<file path="src/rtl/fifo_wr_port_arbiter.sv">
// Write-domain controller of the async FIFO: round-robin/burst-locked sharing of the
// write port, binary/Gray write pointer and full flag. Optional almost-full: FIFO_WR_AFULL_EN.
module fifo_wr_port_arbiter #(
  parameter int unsigned ADDRSIZE     = 4,
  parameter int unsigned DATASIZE     = 32,
  parameter int unsigned NREQ         = 4,
  parameter int unsigned AFULL_THRESH = 2
) (
  input  logic                        wclk_i,
  input  logic                        wrst_n_i,
  input  logic [NREQ-1:0]             req_valid_i,
  input  logic [NREQ-1:0]             req_last_i,
  input  logic [NREQ*DATASIZE-1:0]    req_data_i,
  output logic [NREQ-1:0]             req_ready_o,
  input  logic [ADDRSIZE:0]           rptr_sync_g_i,
  output logic                        winc_o,
  output logic [ADDRSIZE-1:0]         waddr_o,
  output logic [DATASIZE-1:0]         wdata_o,
  output logic [ADDRSIZE:0]           wptr_g_o,
  output logic                        wfull_o,
  output logic [$clog2(NREQ)-1:0]     grant_id_o,
  output logic                        awfull_o
);

  localparam int unsigned PW = ADDRSIZE + 1;
  localparam int unsigned GW = $clog2(NREQ);

  typedef enum logic [0:0] {
    ARB  = 1'b0,
    HOLD = 1'b1
  } state_e;

  state_e          state_q, state_d;
  logic [GW-1:0]   grant_q, grant_d;
  logic [PW-1:0]   wbin_q, wbin_d;
  logic [PW-1:0]   wgray_q, wgray_d;
  logic            wfull_q, wfull_d;

  logic [GW-1:0]   cand_c;
  logic            cand_vld_c;
  logic [GW-1:0]   sel_c;
  logic            sel_vld_c;
  logic            accept_c;
  logic [PW-1:0]   rptr_full_c;

  logic [DATASIZE-1:0] data_arr [NREQ];

  // Unpack requester data lanes
  for (genvar k = 0; k < NREQ; k++) begin : g_lane
    assign data_arr[k] = req_data_i[k*DATASIZE +: DATASIZE];
  end

  // Round-robin candidate: first valid requester after the last owner
  always_comb begin
    int unsigned idx;
    logic [GW-1:0] j;
    idx        = 0;
    j          = '0;
    cand_c     = grant_q;
    cand_vld_c = 1'b0;
    for (int unsigned i = 1; i <= NREQ; i++) begin
      idx = 32'(grant_q) + i;
      if (idx >= NREQ) begin
        idx = idx - NREQ;
      end
      j = GW'(idx);
      if (!cand_vld_c && req_valid_i[j]) begin
        cand_vld_c = 1'b1;
        cand_c     = j;
      end
    end
  end

  // Full compare target: read pointer with its two MSBs inverted
  assign rptr_full_c = {~rptr_sync_g_i[ADDRSIZE:ADDRSIZE-1], rptr_sync_g_i[ADDRSIZE-2:0]};

  // Grant selection, lock tracking and next pointer state
  always_comb begin
    state_d     = state_q;
    grant_d     = grant_q;
    sel_c       = grant_q;
    sel_vld_c   = 1'b0;
    req_ready_o = '0;
    case (state_q)
      ARB: begin
        sel_c     = cand_c;
        sel_vld_c = cand_vld_c;
      end
      HOLD: begin
        sel_c     = grant_q;
        sel_vld_c = req_valid_i[grant_q];
      end
      default: begin
        sel_c     = grant_q;
        sel_vld_c = 1'b0;
      end
    endcase
    // Reset gates the accept so no beat is taken while held in reset
    accept_c = sel_vld_c && !wfull_q && wrst_n_i;
    if (accept_c) begin
      req_ready_o[sel_c] = 1'b1;
      grant_d            = sel_c;
      state_d            = req_last_i[sel_c] ? ARB : HOLD;
    end
    wbin_d  = wbin_q + PW'(accept_c);
    wgray_d = wbin_d ^ (wbin_d >> 1);
    wfull_d = (wgray_d == rptr_full_c);
  end

  always_ff @(posedge wclk_i or negedge wrst_n_i) begin
    if (!wrst_n_i) begin
      state_q <= ARB;
      grant_q <= GW'(NREQ - 1);
      wbin_q  <= '0;
      wgray_q <= '0;
      wfull_q <= 1'b0;
    end else begin
      state_q <= state_d;
      grant_q <= grant_d;
      wbin_q  <= wbin_d;
      wgray_q <= wgray_d;
      wfull_q <= wfull_d;
    end
  end

  assign winc_o     = |req_ready_o;
  assign waddr_o    = wbin_q[ADDRSIZE-1:0];
  assign wdata_o    = data_arr[sel_c];
  assign wptr_g_o   = wgray_q;
  assign wfull_o    = wfull_q;
  assign grant_id_o = grant_q;

`ifdef FIFO_WR_AFULL_EN
  localparam int unsigned DEPTH = 32'(1) << ADDRSIZE;

  logic [PW-1:0] rbin_c;
  logic [PW-1:0] wlvl_c;
  logic          awfull_q, awfull_d;

  // Occupancy against the synchronised read pointer, converted back to binary
  always_comb begin
    rbin_c = rptr_sync_g_i;
    for (int unsigned i = 1; i < PW; i++) begin
      rbin_c = rbin_c ^ (rptr_sync_g_i >> i);
    end
    wlvl_c   = wbin_d - rbin_c;
    awfull_d = (32'(wlvl_c) >= (DEPTH - AFULL_THRESH));
  end

  always_ff @(posedge wclk_i or negedge wrst_n_i) begin
    if (!wrst_n_i) begin
      awfull_q <= 1'b0;
    end else begin
      awfull_q <= awfull_d;
    end
  end

  assign awfull_o = awfull_q;
`else
  logic unused_afull_thresh;

  assign unused_afull_thresh = ^AFULL_THRESH;
  assign awfull_o            = 1'b0;
`endif

endmodule

</file>
<file path="config.mk">
export PLATFORM = ihp-sg13g2
export DESIGN_NAME = fifo_wr_port_arbiter
export DESIGN_NICKNAME = d
export VERILOG_FILES = /design/src/rtl/fifo_wr_port_arbiter.sv
export SDC_FILE = /design/constraint.sdc
export NUM_CORES = 1
export LEC_CHECK = 0
export BUFFER_PORTS_ARGS = -buffer_cell sg13g2_buf_4
export CAP_MARGIN = 10
export CORE_MARGIN = 25
export CORE_UTILIZATION = 41
export CTS_CLUSTER_SIZE = 5
export DETAILED_ROUTE_END_ITERATION = 8
export GPL_TIMING_DRIVEN = 0
export PLACE_DENSITY = 0.84
export SLEW_MARGIN = 10
export SYNTH_ARGS = -nofsm -noshare
export SYNTH_HDL_FRONTEND = slang
export SYNTH_SLANG_ARGS = --single-unit
</file>
<file path="constraint.sdc">
create_clock -name wclk_i -period 2.1 [get_ports wclk_i]
set_clock_uncertainty 0.2 [all_clocks]
set_input_delay 0.21 -clock wclk_i [delete_from_list [all_inputs] [get_ports wclk_i]]
set_output_delay 0.21 -clock wclk_i [all_outputs]
set_load 0.03 [all_outputs]
</file>
==> impl_metrics.py <==
metrics = {
    "status": {
        "run_status": "complete, no violations",
    },
    "sta": {
        "rsz_0062_raised_after_global_routing": "false",
        "slew_violations": 0,
        "timing.final.ws_setup_ps": 102.2,
        "timing.final.hold_violations": 0,
        "timing.final.crit_share_pct": 95.13,
        "timing.hold.ws_ps": 93.45,
        "pins_over_their_fanout_limit": 0,
        "setup_total_negative_slack_ps": 0,
        "relative_slew_slack_pct": 89.80,
        "finalCriticalPeriod_ps": 1998,
        "timing.fmax_ghz": 0.5006,
        "max_slew.worst_pin.slew_ps": 255.8,
        "finalSetupViolations": 0,
    },
    "routing": {
        "metal3WireLength_um": 8766,
        "drt-initial-drc-count": 101,
        "drtAntennaViolNets": 0,
        "routed_wl_um": 16200,
        "detail_routed_net_length_per_standard_cell_um": 42.40,
        "vias": 2161,
        "avgViaCountPerCell": 5.657,
        "remaining_drc_errors": 0,
        "wl_metal2_um": 6976,
        "detailed_routed_wire_length_on_metal4_um": 352,
        "drt_pass1_iterations": 4,
    },
    "power_and_ir_drop": {
        "power.internal_mw": 2.556,
        "p_leak_nw": 160.8,
        "vdd.ir_drop.worst_mv": 4.485,
        "power.share.combinational_pct": 84.1,
        "power.switching_fraction_pct": 40.98,
        "powerDensity_mw_per_mm2": 691.8,
        "power_switching_mw": 1.775,
        "power.share.sequential_pct": 13.5,
        "pwr-share-clk_pct": 2.4,
        "final_total_power_mw": 4.332,
    },
    "clock_network": {
        "cts-root-buf": "buf_4",
        "maximum_root_to_sink_buffer_count": 2,
        "cts_sinks": 13,
        "clk_pin_slew_ps": 50,
        "cts-buffers-inserted": 3,
        "hold_buffers": 0,
        "cts_tree": "done",
        "htreeDepth": 1,
        "worstSkewPairLatency_ps": 170,
    },
    "final_layout": {
        "syn2layout_area_growth_pct": 91.83,
        "design_area_mm2": 0.006261,
        "number_of_nets_at_the_end_of_the_flow": 526,
        "final_cells": 382,
        "filler_cell_count": 316,
        "post_route_cells_drive_above_1_share_pct": 57.85,
        "antenna-diode-count": 0,
        "post-route-util_pct": 81.55,
    },
    "setup_path": {
        "worst_path_required_time_ps": 1690,
        "critPathKind": "primary input to primary output",
        "worst_setup_path_start_kind": "primary input",
        "worst-path-max-fanout": 8,
        "setup_crit_end_kind": "primary output",
        "arrival_time_at_the_worst_endpoint_ps": 1590,
    },
    "synthesis": {
        "post_syn_area_mm2": 0.003264,
        "syn_inst": 174,
        "ys_seq_elements": 13,
        "synth-seq-area-share_pct": 19.51,
        "synth_top_area_share_pct": 39.69,
        "ys_dominant_reg_cell": "dfrbpq_1",
        "synth_top_area_cell": "mux4_1",
        "syn_area_per_cell_um2": 18.76,
        "ys.warnings.count": 1,
        "synth_cell_type_count": 31,
        "synth.area.top_cells": "mux4_1, dfrbpq_1, xnor2_1",
        "synth_fp_nets": 317,
    },
    "global_route": {
        "first_global_vias": 2490,
        "overflow": 0,
        "grt_max_degree": 9,
        "antenna_found_initial": 0,
        "grt_use_total_pct": 11.09,
        "grt_first_pass_wirelength_um": 22260,
    },
    "placement": {
        "routabilityCongestion": 0.7737,
        "placedInstanceArea_mm2": 0.006116,
        "io_buffer_count": 190,
        "dpl.hpwl_um": 14970,
        "post-place-cells": 377,
        "preCtsSetupSlack_ps": -588.7,
    },
    "floorplan": {
        "floorplan.initialDensity_pct": 42.51,
        "fp.dieArea_mm2": 0.01938,
        "die_w_um": 139.2,
        "die_height_um": 139.2,
        "rows": 23,
        "fp.coreArea_mm2": 0.007679,
        "number_of_well_taps": 0,
        "floorplan.io_pins": 193,
    },
    "run": {
        "max_cap_violations": 0,
    },
    "min_path": {
        "min-delay-path-class": "primary input to register",
    },
}
==> power by group through the flow <==
stage	registers, mW	logic [mW]	clock network [mW]
final	0.583	3.64	0.105
after global routing	0.598	3.82	0.116
after CTS	0.585	3.59	0.107
after detailed placement	0.588	3.55	0
after global placement	0.600	3.42	0
after floorplan	0.658	2.18	0
==> critical path, stage by stage <==
cell and delay, ps:
buf_4 70, buf_2 110, nand2b_1 90, o21ai_1 60, a21oi_1 100, o21ai_1 70, a22oi_1 100, buf_4 120
buf_8 100, buf_8 90, buf_8 100, mux4_1 250, buf_4 110
==> path summary, 6_finish.rpt <==
path | start | to | slack, ps | cells past startpoint
min reg2reg | wbin_q[2] | wbin_q[4] | 120 | 2
min in group asynchronous | wrst_n_i | wbin_q[0] | 240 | 2
min | rptr_sync_g_i[0] | wfull_o | 90 | 4
max in group asynchronous | wrst_n_i | wbin_q[3] | 1440 | 2
max reg2reg | grant_id_o[1] | wfull_o | 370 | 8
max | req_valid_i[2] | wdata_o[12] | 100 | 13
==> cell families (layout without fill, tap and decap cells) <==
logic type,after synthesis,in the layout,share of synthesized area [%]
flip-flops,13,13,19.51
buffers and inverters,29,237,8.950
other,1,1,0.2224
AND/OR/NAND/NOR,58,58,17.51
multiplexers,37,37,41.36
AO/OA/AOI/OAI,25,25,7.558
XOR/XNOR,11,11,4.892
==> state kept, by name, indices dropped and copies added (netlist names) <==
signal      flops
grant_id_o      2
wptr_g_o        4
wbin_q          5
state_q         1
wfull_o         1
==> area by class of cell <==
type,count,area [um^2],share of cell area (%)
Timing Repair Buffer,204,2941,46.97
Clock inverter,1,5.443,0.08693
Inverter,14,85.28,1.362
Sequential cell,13,636.9,10.17
Tie cell,1,7.258,0.1159
Buffer,15,214.1,3.419
Multi-Input combinational cell,131,2328,37.18
Clock buffer,3,43.55,0.6955
==> layout by cell type (no fill, tap or decap) <==
| cell | count |
|---|---|
| inv_4 | 1 |
| nand2b_1 | 3 |
| nand3_1 | 10 |
| nor2b_1 | 2 |
| nand2_1 | 8 |
| xor2_1 | 1 |
| nand3b_1 | 2 |
| a21o_1 | 3 |
| nor4_1 | 1 |
| mux2_1 | 3 |
| nor4_2 | 3 |
| nor2_1 | 11 |
| or4_1 | 4 |
| nand2_2 | 1 |
| o21ai_1 | 9 |
| mux4_1 | 34 |
| a22oi_1 | 2 |
| dfrbpq_1 | 13 |
| buf_8 | 8 |
| a221oi_1 | 1 |
| tielo | 1 |
| xnor2_1 | 10 |
| buf_4 | 199 |
| nor3_1 | 6 |
| buf_1 | 8 |
| inv_1 | 12 |
| a21oi_1 | 10 |
| or2_1 | 2 |
| buf_2 | 7 |
| nand4_1 | 5 |
| inv_2 | 2 |
==> Yosys cell counts, drive strengths merged, types with 3 or more instances <==
library cell / instances
nand2: 9
dfrbpq: 13
nor4: 4
a21o: 3
o21ai: 9
inv: 14
buf: 15
a21oi: 10
mux2: 3
mux4: 34
or4: 4
nand3: 10
xnor2: 10
nand2b: 3
nand4: 5
nor3: 6
nor2: 11
==> metal layers <==
layer,global-route usage (%),part of all wire (%)
Metal2,22.56,43
Metal3,21.46,54
Metal4,0.3756,2.2
Metal5,0,0.64
==> timing repair <==
action | 4_1_cts | 5_1_grt
endpoints found under the setup margin | 36 | 27
gates resized for setup | 14 | 9
setup buffers | 0 | 1
pin swaps | 0 | 0
Power figures use the tool's default switching activity.
